### config.mk
export PLATFORM = asap7
export DESIGN_NAME = v_query_rsp_buf
export DESIGN_NICKNAME = d
export VERILOG_FILES = /design/src/rtl/v_query_rsp_buf.sv
export SDC_FILE = /design/constraint.sdc
export NUM_CORES = 1
export LEC_CHECK = 0
export BUFFER_PORTS_ARGS = -buffer_cell BUFx4_ASAP7_75t_R
export CAP_MARGIN = 20
export CORE_MARGIN = 1.2
export CORE_UTILIZATION = 45
export CORNER = BC
export CTS_CLUSTER_SIZE = 25
export DETAILED_ROUTE_END_ITERATION = 12
export GPL_TIMING_DRIVEN = 0
export PLACE_DENSITY = 0.64
export SYNTH_ARGS = -nofsm -noshare
export SYNTH_HDL_FRONTEND = slang
export SYNTH_SLANG_ARGS = --single-unit
### constraint.sdc
# times in ps, capacitances in fF
create_clock -name clk -period 420 [get_ports clk]
set_input_delay 0 -clock clk [delete_from_list [all_inputs] [get_ports clk]]
set_output_delay 0 -clock clk [all_outputs]
set_load 1 [all_outputs]
### src/rtl/v_query_rsp_buf.sv
// v_query_rsp_buf: accepts client queries, issues them to a one-cycle query
// pipe and buffers the pipe results in a small response FIFO. A reservation
// counter gates new requests so that every issued query already owns a FIFO
// slot, which keeps a compliant pipe from ever overflowing the buffer.

package v_pkg;
    typedef logic [15:0] id_t;
    typedef logic [3:0]  level_t;
    typedef logic [15:0] key_t;
    typedef logic [15:0] volume_t;
    typedef logic [7:0]  listsize_t;

    typedef struct packed {
        key_t      key;
        volume_t   size;
        logic      error;
        listsize_t listsize;
    } rsp_t;
endpackage

module v_query_rsp_buf #(
    parameter int DEPTH = 4
) (
    input  logic               clk,
    input  logic               rst,
    input  logic               i_req_vld,
    input  v_pkg::id_t         i_req_prod_id,
    input  v_pkg::level_t      i_req_level,
    output logic               o_req_rdy,
    output logic               o_lut_vld,
    output v_pkg::id_t         o_lut_prod_id,
    output v_pkg::level_t      o_lut_level,
    input  logic               i_lut_vld_r,
    input  v_pkg::key_t        i_lut_key,
    input  v_pkg::volume_t     i_lut_size,
    input  logic               i_lut_error,
    input  v_pkg::listsize_t   i_lut_listsize,
    output logic               o_rsp_vld,
    output v_pkg::key_t        o_rsp_key,
    output v_pkg::volume_t     o_rsp_size,
    output logic               o_rsp_error,
    output v_pkg::listsize_t   o_rsp_listsize,
    input  logic               i_rsp_rdy,
    output logic [$clog2(DEPTH):0] o_occ,
    output logic               o_overflow_r
);

    localparam int PW = $clog2(DEPTH);
    localparam int OW = PW + 1;
    localparam logic [OW-1:0] DEPTH_C = OW'(DEPTH);

    logic [OW-1:0] resv_q, resv_d;
    logic [OW-1:0] occ_q, occ_d;
    logic [PW-1:0] wr_ptr_q, wr_ptr_d;
    logic [PW-1:0] rd_ptr_q, rd_ptr_d;
    logic          ovf_q, ovf_d;
    logic          ign_q, ign_d;

    v_pkg::rsp_t   mem_q [DEPTH];
    v_pkg::rsp_t   wr_entry;
    v_pkg::rsp_t   head;

    logic accept;
    logic pop;
    logic push;
    logic full;
    logic push_ok;

    // Request handshake, zero-cycle issue to the pipe and FIFO event decode
    always_comb begin
        o_req_rdy     = (resv_q != DEPTH_C);
        accept        = i_req_vld & o_req_rdy & rst;
        o_lut_vld     = accept;
        o_lut_prod_id = i_req_prod_id;
        o_lut_level   = i_req_level;
        o_rsp_vld     = (occ_q != '0);
        pop           = o_rsp_vld & i_rsp_rdy;
        push          = i_lut_vld_r & ~ign_q;
        full          = (occ_q == DEPTH_C);
        push_ok       = push & (~full | pop);
    end

    // Error results carry no meaningful key/size, so they are zeroed on entry
    always_comb begin
        wr_entry.key      = i_lut_error ? '0 : i_lut_key;
        wr_entry.size     = i_lut_error ? '0 : i_lut_size;
        wr_entry.error    = i_lut_error;
        wr_entry.listsize = i_lut_listsize;
    end

    // Next-state for reservations, occupancy, pointers and status flags
    always_comb begin
        resv_d   = resv_q;
        occ_d    = occ_q;
        wr_ptr_d = wr_ptr_q;
        rd_ptr_d = rd_ptr_q;
        ovf_d    = ovf_q;
        ign_d    = 1'b0;

        if (accept && !pop) begin
            resv_d = resv_q + OW'(1);
        end else if (pop && !accept) begin
            resv_d = resv_q - OW'(1);
        end

        if (push_ok && !pop) begin
            occ_d = occ_q + OW'(1);
        end else if (pop && !push_ok) begin
            occ_d = occ_q - OW'(1);
        end

        // DEPTH is a power of two, so the natural pointer wrap is modulo DEPTH
        if (push_ok) begin
            wr_ptr_d = wr_ptr_q + PW'(1);
        end
        if (pop) begin
            rd_ptr_d = rd_ptr_q + PW'(1);
        end

        if (push && full && !pop) begin
            ovf_d = 1'b1;
        end

        // A result arriving right after reset belongs to a pre-reset query
        if (!rst) begin
            resv_d   = '0;
            occ_d    = '0;
            wr_ptr_d = '0;
            rd_ptr_d = '0;
            ovf_d    = 1'b0;
            ign_d    = 1'b1;
        end
    end

    // Control state registers with synchronous active-low reset
    always_ff @(posedge clk) begin
        resv_q   <= resv_d;
        occ_q    <= occ_d;
        wr_ptr_q <= wr_ptr_d;
        rd_ptr_q <= rd_ptr_d;
        ovf_q    <= ovf_d;
        ign_q    <= ign_d;
    end

    // Response storage is written in place and deliberately left unreset
    always_ff @(posedge clk) begin
        if (push_ok && rst) begin
            mem_q[wr_ptr_q] <= wr_entry;
        end
    end

    // Head-of-queue response and status outputs
    always_comb begin
        head           = mem_q[rd_ptr_q];
        o_rsp_key      = head.key;
        o_rsp_size     = head.size;
        o_rsp_error    = head.error;
        o_rsp_listsize = head.listsize;
        o_occ          = occ_q;
        o_overflow_r   = ovf_q;
    end

endmodule

== Word-level counts from Yosys, hierarchy flattened ==
Memory sizes are Yosys's and may differ from the RTL's. A register that Yosys moved wholly into a read port is not among the register bits.
Index checks and enable logic that the tools add are counted.
Storage, ports and cells
  bits of input ports: 66
  register bits after elaboration: 12
  memories kept: 1
  RAM bits: 164
Operators by class
  reductions and logical operators: 13
  equality and inequality tests: 2
  add/subtract/negate cells: 6
  mux-type cells: 11
  bitwise gates (word level): 8
Memories
  mem_q: depth 4, width 41, read ports 1, clocked after memory_dff 1, write ports 1, line 59  | v_pkg::rsp_t mem_q [DEPTH];
Operator list (number)
  16-bit two-way mux: 2
  3-bit two-way mux: 4
  1-bit logical AND: 7
  3-bit by 1-bit adder with 3-bit output (second input constant): 2
  3-bit by 1-bit subtractor with 3-bit output (second input constant): 2
  1-bit bitwise AND: 5
  2-bit by 1-bit adder with 2-bit output (second input constant): 2
  2-bit two-way mux: 2
  2-bit nonzero test: 2
  3-bit == test (second input constant): 1
  1-bit logical NOT: 3
  1-bit two-way mux: 3
  3-bit inequality test (second input constant): 1
  3-bit nonzero test: 1
  1-bit NOT: 2
  1-bit OR: 1

== Logic depth before layout (Yosys ltp) ==
Gate-level depths: netlist (run 1).
  word-level depth: 8
  gate-level depth with buffers: 9
  depth with buffers taken out: 9

== Least setup slack after synthesis (run 1) ==
Ideal clock, no wire load.
  path type: reg-to-reg
  from: register occ_q[0] (netlist: o_occ[0])
  to: register resv_q[2]
  cell stages (with the launch flop): 10
  required time: 405.0 ps
  period minus slack after synthesis: 220.4 ps
  path slack: 199.6 ps
  arrival: 205.4 ps
  cells stage by stage: DFFHQNx1 NAND3x1 NAND2x2 AND3x1 FAx1 INVx1 AND3x1 AO32x1 XNOR2x2 AND2x2
Between the ends
  longest elaborated chain between the ends: 5
RTL lines
  from (decl): line 53  | logic [OW-1:0] occ_q, occ_d;
  from (signal assigned): line 138  | occ_q <= occ_d;
  3-bit nonzero test (*): line 76  | o_rsp_vld = (occ_q != '0);
  via o_rsp_vld: line 38  | output logic o_rsp_vld,
  1-bit bitwise AND (*): line 77  | pop = o_rsp_vld & i_rsp_rdy;
  1-bit logical NOT: line 100  | if (accept && !pop) begin
  1-bit logical AND: line 100
  3-bit two-way mux / 2-bit nonzero test (equally long branches)
  to (signal assigned): line 137  | resv_q <= resv_d;
  to (decl): line 52  | logic [OW-1:0] resv_q, resv_d;
Mark *: on every way through the listed nets, which the timed path passes. The rest lies on a longest branch.
A chain may end at the register's enable or synchronous reset.

==> summary.md, run 1 <==
| Metric | Value |
|---|---|
| CP arrival | roughly 240 ps |
| Seq/Total Area, Yosys | 0.423 |
| Final ANT Viol Nets | 0 |
| Slew Limit Fails | 0 |
| Die area | between 300 and 400 um^2 |
| Yosys cell types | 29 |
| Initial Util | 0.461 |
| Core area | 266 um^2 |
| Worst flop-to-flop path startpoint | o_occ[0] |
| RR Endpoint | resv_q[2] |
| Worst path cell trace | BUFx2, BUFx2, NAND2x1, OA211x2, AO21x1, BUFx4 |
| Root Driver | BUFx4 |
| Status | finished, final reports clean |
| Flop pwr share | 0.406 |
| Final worst path period need | around 240 ps |
| Antenna diodes | 0 |
| First-pass GRT wire length | around 4200 um |
| Slowest-stage cell, CP | DFFHQNx1 |
| Cells on worst reg2reg path | 9 |
| Synthesized Nets | ~1000 |
| Syn_area_per_cell | 0.126 um^2 |
| Comb power frac | 0.391 |
| RSZ-0062 raised after global routing | false |
| Largest net degree at the start of global routing | 18 |
| Row count | 60 |
| Drt first pass iters | 4 |
| Crit path max fanout | 10 |
| Slowest cell delay on critical path | slightly above 40 ps |
| CTS Buffer Depth | 2 |
| Most common cell on crit path | BUFx2 |
| FMAX | between 4000 and 5000 MHz |
| Clock sinks | approximately 180 |
| Vias per std cell | 6.38 |
| Ratio of cells with drive above 1 in the final layout | 0.440 |
| Pwr dens | ~19000 nW/um^2 |
| Post-cts repair resize count | 0 |
| CTS tree | built |
| Ys async rst share | 0 |
| Die Ht | ~19 um |
| Gr usage total | 0.0897 |
| Peak supply drop | roughly 0.006 V |
| CTS clk-pin slew, worst paths | approximately 15 ps |
| Dpl hpwl | roughly 1700 um |
| Hold slack | 4.22 ps |
| Sw Share | 0.300 |
| Worst Setup EP | o_rsp_size[0] |
| Residual DRC count | 0 |
| Final Net Count | 1329 |
| Gpl congestion | between 0.5 and 0.6 |
| Synth top area share | 0.423 |
| Clk_skew | between 4 and 5 ps |
| Post-Syn Area | roughly 120 um^2 |
| Area delta synth->final | 26.4% |
| Vias in the first global route | 8419 |
| Clock power frac | 0.203 |
| Crit-path leading delay family | buffers and inverters |
| Yosys warns | 1 |
| Int Pwr | between 2 and 2.5 mW |
| CP required | approximately 420 ps |
| CP bufs+invs | 3 |
| CTS buffer count | 17 |
| Vias | about 9000 |
| Crit path kind | reg -> out |
| Slew HR | 0.838 |
| Hold Path Class | in -> reg |
| Critical Path Stages | 6 |
| Tcrit/Tclk final | 0.574 |
| Most frequent cells in the layout | 210 x BUFx2, 205 x NOR2x1, 178 x DFFHQNx1 |
| Leakage | just over 100 nW |
| Synth area leaders | DFFHQNx1 42%, NOR2x1 15%, AO21x1 12% |
| Skew-Pair Late Insertion Delay | approximately 64 ps |
| Predominant post-synthesis flop cell | DFFHQNx1 |
| Max-cap viol count | 0 |
| Synth area leader | DFFHQNx1 |
| Yosys reg bits | between 150 and 200 |
| Top Ports | between 100 and 150 |
| Sw Pwr | 864 uW |
| CP endpoint kind | output pin |
| Final Hold Vio Count | 0 |
| Commonest non-fill, non-tap cell in the layout | BUFx2 |
| Startpoint types | flop |
| # port buffers | around 110 |
| Gr ovfl total | 0 |
| Die Wd | around 19 um |
| Synthesized netlist cell count | roughly 1000 |
| Drt initial violations | about 190 |
| WL per Instance | between 1.5 and 2 um |
| Final Setup Violations | 0 |
| Detailed-route wire length | 2650 um |
| Setup_tns | 0 ps |
| Internal reg-to-reg setup slack | 191 ps |
| H-tree depth | 4 |
| Worst-margin pin slew | between 50 and 60 ps |
## cell usage after synthesis, types with 2 or more instances
cell      number
BUFx3         10
OR2x2          2
INVx1         92
NOR2x1       205
AND3x1        11
AO21x1       169
AO21x2        78
NAND2x1       48
BUFx2         57
OA211x2       43
OA21x2         3
BUFx6f        12
OAI21x1        3
XNOR2x2        5
FAx1           2
AND2x2        39
DFFHQNx1     178
BUFx12f        8
## flip-flops by register name, summed over array words and instances, names as in the netlist, named ones only
signal / flops
rd_ptr_q: 2
wr_ptr_q: 2
mem_q: 164
ign_q: 1
o_overflow_r: 1
resv_q: 3
o_occ: 3
## final cells by class
| cell class | count | area [um^2] |
|---|---|---|
| Fill cell | 1505 | 111 |
| Multi-Input combinational cell | 618 | 57.7 |
| Sequential cell | 178 | 51.9 |
| Timing Repair Buffer | 266 | 22.7 |
| Buffer | 87 | 8.88 |
| Clock buffer | 20 | 4.16 |
| Inverter | 93 | 4.08 |
| Tap cell | 120 | 3.50 |
| Clock inverter | 12 | 1.98 |
## stage by stage
step,setup WS (ps),cell area [um^2],total power [mW],std cells,utilization
after floorplan,200,123,1.98,976,-
after global placement,189,138,2.27,1209,0.518
after detailed placement,189,138,2.28,1209,0.518
after CTS,178,155,2.89,1394,0.583
after global routing,170,155,2.97,1394,0.583
final,179,155,2.88,1394,0.583
## tightest hold or removal path: cells and delay by family
kind | cells | cell delay, ps
buffers and inverters | 4 | 54
AO/OA/AOI/OAI | 1 | 14
AND/OR/NAND/NOR | 1 | 12
## worst min-delay path by stage
stage                              from           end  slack (ps)  cells past startpoint
after floorplan                     rst         ign_q          -4                      1
after global placement              rst         ign_q          17                      2
after detailed placement            rst         ign_q          17                      2
after CTS                  i_lut_key[8]  mem_q[0][33]           2                      6
after global routing      i_lut_key[12]  mem_q[0][37]           2                      6
final                     i_lut_key[12]  mem_q[0][37]           4                      6
## per-layer routing
layer / track usage / up-vias / routed length (um)
M6: 0 / 0 / 0
M2: 0.211 / 4737 / 1140
M4: 0.0235 / 88 / 180
M3: 0.178 / 387 / 1250
M1: - / 3685 / -
M5: 0.0242 / 0 / 81
M7: 0 / - / 0
## timing repair
action	4_1_cts	5_1_grt
hold endpoints to repair	177	0
setup buffers	0	0
hold buffers	153	0
## power groups by stage
| stage | sequential, mW | combinational [mW] | clock [mW] |
|---|---|---|---|
| floorplan | 1.18 | 0.801 | 0 |
| global placement | 1.19 | 1.08 | 0 |
| detailed placement | 1.19 | 1.08 | 0 |
| CTS | 1.17 | 1.13 | 0.588 |
| global route | 1.18 | 1.18 | 0.607 |
| finish | 1.17 | 1.13 | 0.583 |
## logic make-up after synthesis
logic type                 count (synthesis)  share of synthesized area
AOI/OAI and AO/OA                        299                      0.235
xor gates and xnor gates                   7                    0.00928
adders and majority gates                  2                    0.00333
buffers and inverters                    180                      0.106
DFF                                      178                      0.423
and+or+nand+nor                          310                      0.223
Power figures use the tool's default switching activity.
==> run 2, diff against run 1 <==
--- a/config.mk
+++ b/config.mk
@@ -13,7 +13,7 @@
 export CTS_CLUSTER_SIZE = 25
 export DETAILED_ROUTE_END_ITERATION = 12
 export GPL_TIMING_DRIVEN = 0
-export PLACE_DENSITY = 0.64
+export PLACE_DENSITY = 0.66
 export SYNTH_ARGS = -nofsm -noshare
 export SYNTH_HDL_FRONTEND = slang
 export SYNTH_SLANG_ARGS = --single-unit
==> constraint.sdc (replaced) <==
# times in ps, capacitances in fF
create_clock -name clk -period 205 [get_ports clk]
set_input_delay 0 -clock clk [delete_from_list [all_inputs] [get_ports clk]]
set_output_delay 0 -clock clk [all_outputs]
set_load 1 [all_outputs]
==> summary.md, run 2 (synthesis gave the netlist of run 1 again) <==
| Metric | Value |
|---|---|
| Worst-margin pin slew | 46.3 ps (-5.60 ps) |
| Leakage | 104 nW (+3.3%) |
| Failing checks | setup timing |
| Dpl hpwl | 1690 um (-0.81%) |
| Vias per std cell | 6.40 (+0.33%) |
| CTS clk-pin slew, worst paths | 14 ps (about the same) |
| Die Wd | 18.9 um (unchanged) |
| Peak supply drop | 0.0140 V (+130%) |
| Vias | 8926 (+0.33%) |
| WL per Instance | 1.89 um (-0.53%) |
| Slew HR | 0.855 (+0.0175) |
| Residual DRC count | 0 (unchanged) |
| CP endpoint kind | output pin |
| Row count | 60 (unchanged) |
| Largest net degree at the start of global routing | 17 (-1) |
| Drt initial violations | 179 (-7.3%) |
| Area delta synth->final | 27.2% |
| Vias in the first global route | 8450 (+0.37%) |
| Pre-CTS setup slack | -16.8 ps (-206 ps) |
| Fin area | 156 um^2 (+0.64%) |
| CP arrival | 217 ps (-24 ps) |
| Layout Cells excl Fill | 1394 (unchanged) |
| Clock sinks | 178 (unchanged) |
| Worst flop-to-flop path startpoint | resv_q[0] |
| CP required | 205 ps (-215 ps) |
| First-pass GRT wire length | 4170 um (about the same) |
| Detailed-route wire length | 2640 um (-0.53%) |
| Fillers | 1466 (-2.6%) |
| Status | finished with violations |
| Final ANT Viol Nets | 0 (unchanged) |
| CTS buffer count | 17 (unchanged) |
| Top reg by flops | mem_q |
| Final Net Count | 1331 (+0.15%) |
| Ratio of cells with drive above 1 in the final layout | 0.447 (+0.00785) |
| Slew Limit Fails | 0 (unchanged) |
| Skew-Pair Late Insertion Delay | 63 ps (about the same) |
| Number of flip-flops in the largest register | 164 (unchanged) |
| Drt first pass iters | 3 (-1) |
| Area of placed instances | 138 um^2 (+0.12%) |
| Root Driver | BUFx4 |
| Gpl congestion | 0.537 (-0.20%) |
| Antenna diodes | 0 (unchanged) |
| Commonest non-fill, non-tap cell in the layout | NOR2x1 |
| Most frequent cells in the layout | 205 x NOR2x1, 183 x BUFx2, 172 x DFFHQNx1 |
| RSZ-0062 raised after global routing | true |
| Pwr dens | 38700 nW/um^2 (+110%) |
| Final Util | 0.586 (+0.00373) |
| Hold_sp | i_lut_key[10] |
| H-tree depth | 4 (unchanged) |
| Placed Instances | 1209 (unchanged) |
| Setup_tns | -391 ps (-391 ps) |
| # port buffers | 113 (unchanged) |
| CTS Buffer Depth | 2 (unchanged) |
| Die Ht | 18.9 um (unchanged) |
| Final Hold Vio Count | 0 (unchanged) |
| Crit path kind | reg -> out |
| Overall power | 6.04 mW (+110%) |
| Final Setup Violations | 41 (+41) |
| Gr usage total | 0.0892 (-0.000520) |
| Post-route setup slack | -11.9 ps (-191 ps) |
| Initial Util | 0.461 (unchanged) |
| Max-cap viol count | 0 (unchanged) |
| Area taken by flip-flops and latches | 52.0 um^2 (+0.17%) |
| Crit path max fanout | 10 (unchanged) |
| Gr ovfl total | 0 (unchanged) |
| Startpoint types | flop |
| Clk_skew | 4.44 ps (+0.0583 ps) |
| Die area | 357 um^2 (unchanged) |
| Top Ports | 134 (unchanged) |
| Final worst path period need | about 220 ps |
| Tcrit/Tclk final | 1.06 |
| Hold slack | 5.32 ps (+1.10 ps) |
| Core area | 266 um^2 (unchanged) |
| FMAX | approximately 4600 MHz |
| CTS tree | built |
| Hold Path Class | in -> reg |
| Area of the multi-input gates | 58.0 um^2 (+0.45%) |
[run 2: cell count changes in the layout (fill, tap and decap cells not counted), sizes merged]
cell and delta:
CKINVDC -3, BUF +8, INV -5
[run 2: power by group]
group	internal, mW	switching [mW]	total [mW]
clock network	0.756	0.499	1.26
registers	2.06	0.336	2.40
logic	1.51	0.875	2.39
total	4.33	1.71	6.04
[run 2: layer usage]
metal,track usage,wire length (um)
M2,0.212,1130
M3,0.177,1240
M4,0.0221,179
M5,0.0238,81
M6,0,0
M7,0,0
[run 2: repair_timing]
| action | 4_1_cts | 5_1_grt |
|---|---|---|
| endpoints found under the setup margin | 42 | 140 |
| endpoints found under the hold margin | 177 | 0 |
| pin swaps | 5 | 7 |
| setup buffers | 8 | 4 |
| hold buffers | 144 | 0 |
| resized for setup | 35 | 4 |
[run 2: critical path, stage by stage, from the launching register on]
cell and delay, ps:
DFFHQNx1 42, BUFx6f 20, BUFx6f 19, NAND2x1 7, OA211x2 25, AO21x1 18
BUFx4 19
[run 2: path summary, 6_finish.rpt]
path,endpoint,slack (ps),cells after the start
max,o_rsp_error,-12,6
min,mem_q[0][35],5,6
max reg2reg,resv_q[2],2,9
min reg2reg,mem_q[0][0],47,2
[run 2: final cells by class]
cell class | instances | share of cell area
Buffer | 86 | 0.0603
Clock buffer | 26 | 0.0349
Clock inverter | 4 | 0.00224
Timing Repair Buffer | 269 | 0.148
Tap cell | 120 | 0.0224
Multi-Input combinational cell | 618 | 0.372
Sequential cell | 178 | 0.333
Inverter | 93 | 0.0263
==> run 3, diff against run 2 <==
--- a/config.mk
+++ b/config.mk
@@ -5,6 +5,7 @@
 export SDC_FILE = /design/constraint.sdc
 export NUM_CORES = 1
 export LEC_CHECK = 0
+export ABC_AREA = 1
 export BUFFER_PORTS_ARGS = -buffer_cell BUFx4_ASAP7_75t_R
 export CAP_MARGIN = 20
 export CORE_MARGIN = 1.2
==> summary.md, run 3 <==
| Metric | Value |
|---|---|
| Max-cap viol count | 0 (unchanged) |
| Clock sinks | 178 (unchanged) |
| CTS Buffer Depth | 2 (unchanged) |
| Gr usage total | 0.100 (+0.0109) |
| Initial Util | 0.463 (+0.00190) |
| Synth top area share | 0.405 (-0.0180) |
| Placed Instances | 1282 (+6.0%) |
| Crit-path leading delay family | buffers and inverters |
| Synth area leaders | DFFHQNx1 41%, NAND2x1 12%, AO21x1 11% |
| Comb power frac | 0.433 (+0.038) |
| Synthesized netlist cell count | 1047 (+7.3%) |
| Status | finished with violations |
| Yosys reg bits | 178 (unchanged) |
| Number of flip-flops in the largest register | 164 (unchanged) |
| Simple-gate share of the synthesized area | 0.222 (-0.000589) |
| Flop pwr share | 0.366 (-0.031) |
| Drt initial violations | 137 (-23%) |
| Slew Limit Fails | 0 (unchanged) |
| Post-route setup slack | -14.0 ps (-2.09 ps) |
| Tcrit/Tclk final | 1.07 (+0.0102) |
| Top Ports | 134 (unchanged) |
| Synthesized-area fraction occupied by adder cells | 0.00319 (-0.000141) |
| M3 wire len | 1600 um (+28%) |
| CP required | 205 ps (about the same) |
| Layout Cells excl Fill | 1520 (+9.0%) |
| M2 WL | 1300 um (+15%) |
| Largest net degree at the start of global routing | 17 (unchanged) |
| Yosys warns | 1 (unchanged) |
| Overall power | 6.26 mW (+3.7%) |
| Synthesized Nets | 1115 (+6.8%) |
| Worst-margin pin slew | 51.4 ps (+5.13 ps) |
| Die Wd | 19.3 um (+1.9%) |
| Die area | 371 um^2 (+3.9%) |
| Area delta synth->final | 36.4% |
| Post-Syn Area | 128 um^2 (+4.4%) |
| Top reg by flops | mem_q |
| CTS clk-pin slew, worst paths | 17 ps (+3 ps) |
| Residual DRC count | 0 (unchanged) |
| Post-synthesis compound-gate area fraction | 0.270 (+0.0342) |
| Commonest non-fill, non-tap cell in the layout | BUFx2 |
| Slowest cell delay on critical path | 47 ps (+5 ps) |
| Core area | 277 um^2 (+4.0%) |
| Crit path kind | reg -> out |
| CTS tree | built |
| FMAX | 4570 MHz (-0.95%) |
| XOR/XNOR Fraction of Synth Area | 0.00125 (-0.00802) |
| M4 wire len | 293 um (+64%) |
| Yosys cell types | 20 (-31%) |
| List of most frequent post-synthesis cells | 178 x DFFHQNx1, 176 x NAND2x1, 165 x AO21x1 |
| CP arrival | 219 ps (+2 ps) |
| Row count | 61 (+1.7%) |
| Most frequent cells in the layout | 191 x BUFx2, 175 x DFFHQNx1, 165 x AO21x1 |
| Die Ht | 19.3 um (+1.9%) |
| Final Net Count | 1454 (+9.2%) |
| Ratio of cells with drive above 1 in the final layout | 0.485 (+0.0376) |
| Combinational family with the most area after synthesis | compound AO/OA/AOI/OAI gates |
| Crit path max fanout | 10 (unchanged) |
| Syn_area_per_cell | 0.122 um^2 (-2.6%) |
| Pre-CTS setup slack | -21.2 ps (-4.37 ps) |
| RSZ-0062 raised after global routing | true |
| Clock power frac | 0.201 (-0.007) |
| Peak supply drop | 0.00924 V (-34%) |
| Final Util | 0.631 (+0.0450) |
| Skew-Pair Late Insertion Delay | 64 ps (about the same) |
| Final Hold Vio Count | 0 (unchanged) |
| Top-count cell post-synth | DFFHQNx1 |
| Area of placed instances | 143 um^2 (+3.9%) |
| Drt first pass iters | 3 (unchanged) |
| Detailed-route wire length | 3270 um (+24%) |
| Max Used Layer | M5 |
| Dpl hpwl | 1910 um (+13%) |
| Clk_skew | 4.30 ps (-0.137 ps) |
| CTS buffer count | 17 (unchanged) |
| Slowest-stage cell, CP | DFFHQNx2 |
| H-tree depth | 4 (unchanged) |
| Most common cell on crit path | AO21x1 |
| First-pass GRT wire length | 4690 um (+13%) |
| Synth area leader | DFFHQNx1 |
| Int Pwr | 4.33 mW (about the same) |
| Vias | 10300 (+15%) |
| # port buffers | 113 (unchanged) |
| Fin area | 175 um^2 (+12%) |
| Ys async rst share | 0 (unchanged) |
| Final Setup Violations | 86 (+110%) |
| Seq/Total Area, Yosys | 0.405 (-0.0180) |
| Worst path cell trace | BUFx6f, BUFx12f, AO21x1, AO21x1, NAND2x1, BUFx4 |
| Pwr dens | 35800 nW/um^2 (-7.4%) |
| Final ANT Viol Nets | 0 (unchanged) |
| WL per Instance | 2.15 um (+14%) |
| Leakage | 130 nW (+24%) |
| CP endpoint kind | output pin |
| Slew HR | 0.839 (-0.0160) |
| Sw Pwr | 1.93 mW (+13%) |
| Gr ovfl total | 0 (unchanged) |
| Startpoint types | flop |
| Root Driver | BUFx4 |
| Failing checks | setup timing |
| Antenna diodes | 0 (unchanged) |
| Sw Share | 0.308 (+0.0247) |
| Vias per std cell | 6.78 (+5.8%) |
| Vias in the first global route | 9163 (+8.4%) |
| CP bufs+invs | 3 (unchanged) |
| Predominant post-synthesis flop cell | DFFHQNx1 |
| Final worst path period need | 219 ps (+2.09 ps) |
| Hold Path Class | in -> reg |
| Gpl congestion | 0.554 (+3.2%) |
[run 3: cell count changes in the layout (fill, tap and decap cells not counted), sizes merged, moves of 13 or more]
cell	previous run	this run
OA211	43	0
BUF	381	434
INV	97	110
OA21	3	127
AOI21	0	48
AND4	0	41
NAND2	49	183
NOR2	205	53
AO21	247	165
[run 3: repair_timing]
| action | CTS | global route |
|---|---|---|
| gates resized for setup | 119 | 154 |
| cloned | 12 | 19 |
| endpoints found under the hold margin | 177 | 0 |
| setup buffers | 9 | 27 |
| pin swaps | 8 | 32 |
| hold buffers | 143 | 0 |
| endpoints found under the setup margin | 166 | 164 |
[run 3: final timing paths]
path	start	end	slack, ps	cells past startpoint
worst max-delay path	flop	o_rsp_size[4]	-14	6
worst min-delay path	i_rsp_rdy	rd_ptr_q[0]	3	6
worst max register to register	o_occ[1]	o_occ[2]	-7	11
worst min register to register	mem_q[0][9]	mem_q[0][9]	45	2
[run 3: final cells by class]
class,instances,area [um^2]
timing repair buffer,315,30.2
clock buffer,24,5.09
buffer,95,11.0
fill,1478,102
multi-input combinational,676,67.3
clock inverter,7,0.700
tap,122,3.56
inverter,101,4.64
sequential,178,51.9
timing repair inverter,2,0.175
[run 3: metrics by stage]
step           hold WS, ps  TNS, ps
6_report              3.34     -480
5_1_grt               2.28    -1181
3_5_place_dp          24.8    -1789
2_1_floorplan         3.78    -8.15
3_3_place_gp          24.8    -1702
4_1_cts               1.14     -307
[run 3: tightest hold or removal path, stage by stage]
cell	delay, ps
BUFx2	10
BUFx4	17
BUFx2	15
OAI21x1	12
AO21x1	17
NOR2x1	7
[run 3: cell families after synthesis]
| group | after synthesis |
|---|---|
| AOI/OAI and AO/OA | 353 |
| and+or+nand+nor | 316 |
| buffers and inverters | 197 |
| DFF | 178 |
| adders and majority gates | 2 |
| xor gates and xnor gates | 1 |
[run 3: power by group through the flow]
stage / clock, mW / sequential, mW / combinational [mW]
final: 1.26 / 2.29 / 2.71
after global routing: 1.30 / 2.31 / 2.83
after CTS: 1.26 / 2.25 / 2.58
after detailed placement: 0 / 2.29 / 2.28
after global placement: 0 / 2.29 / 2.28
after floorplan: 0 / 2.27 / 1.71
[run 3: metal layers]
| metal | track usage | vias to the layer above |
|---|---|---|
| M1 | - | 4072 |
| M2 | 0.241 | 5568 |
| M3 | 0.197 | 569 |
| M4 | 0.0261 | 90 |
| M5 | 0.0242 | 0 |
| M6 | 0 | 0 |
| M7 | 0 | - |
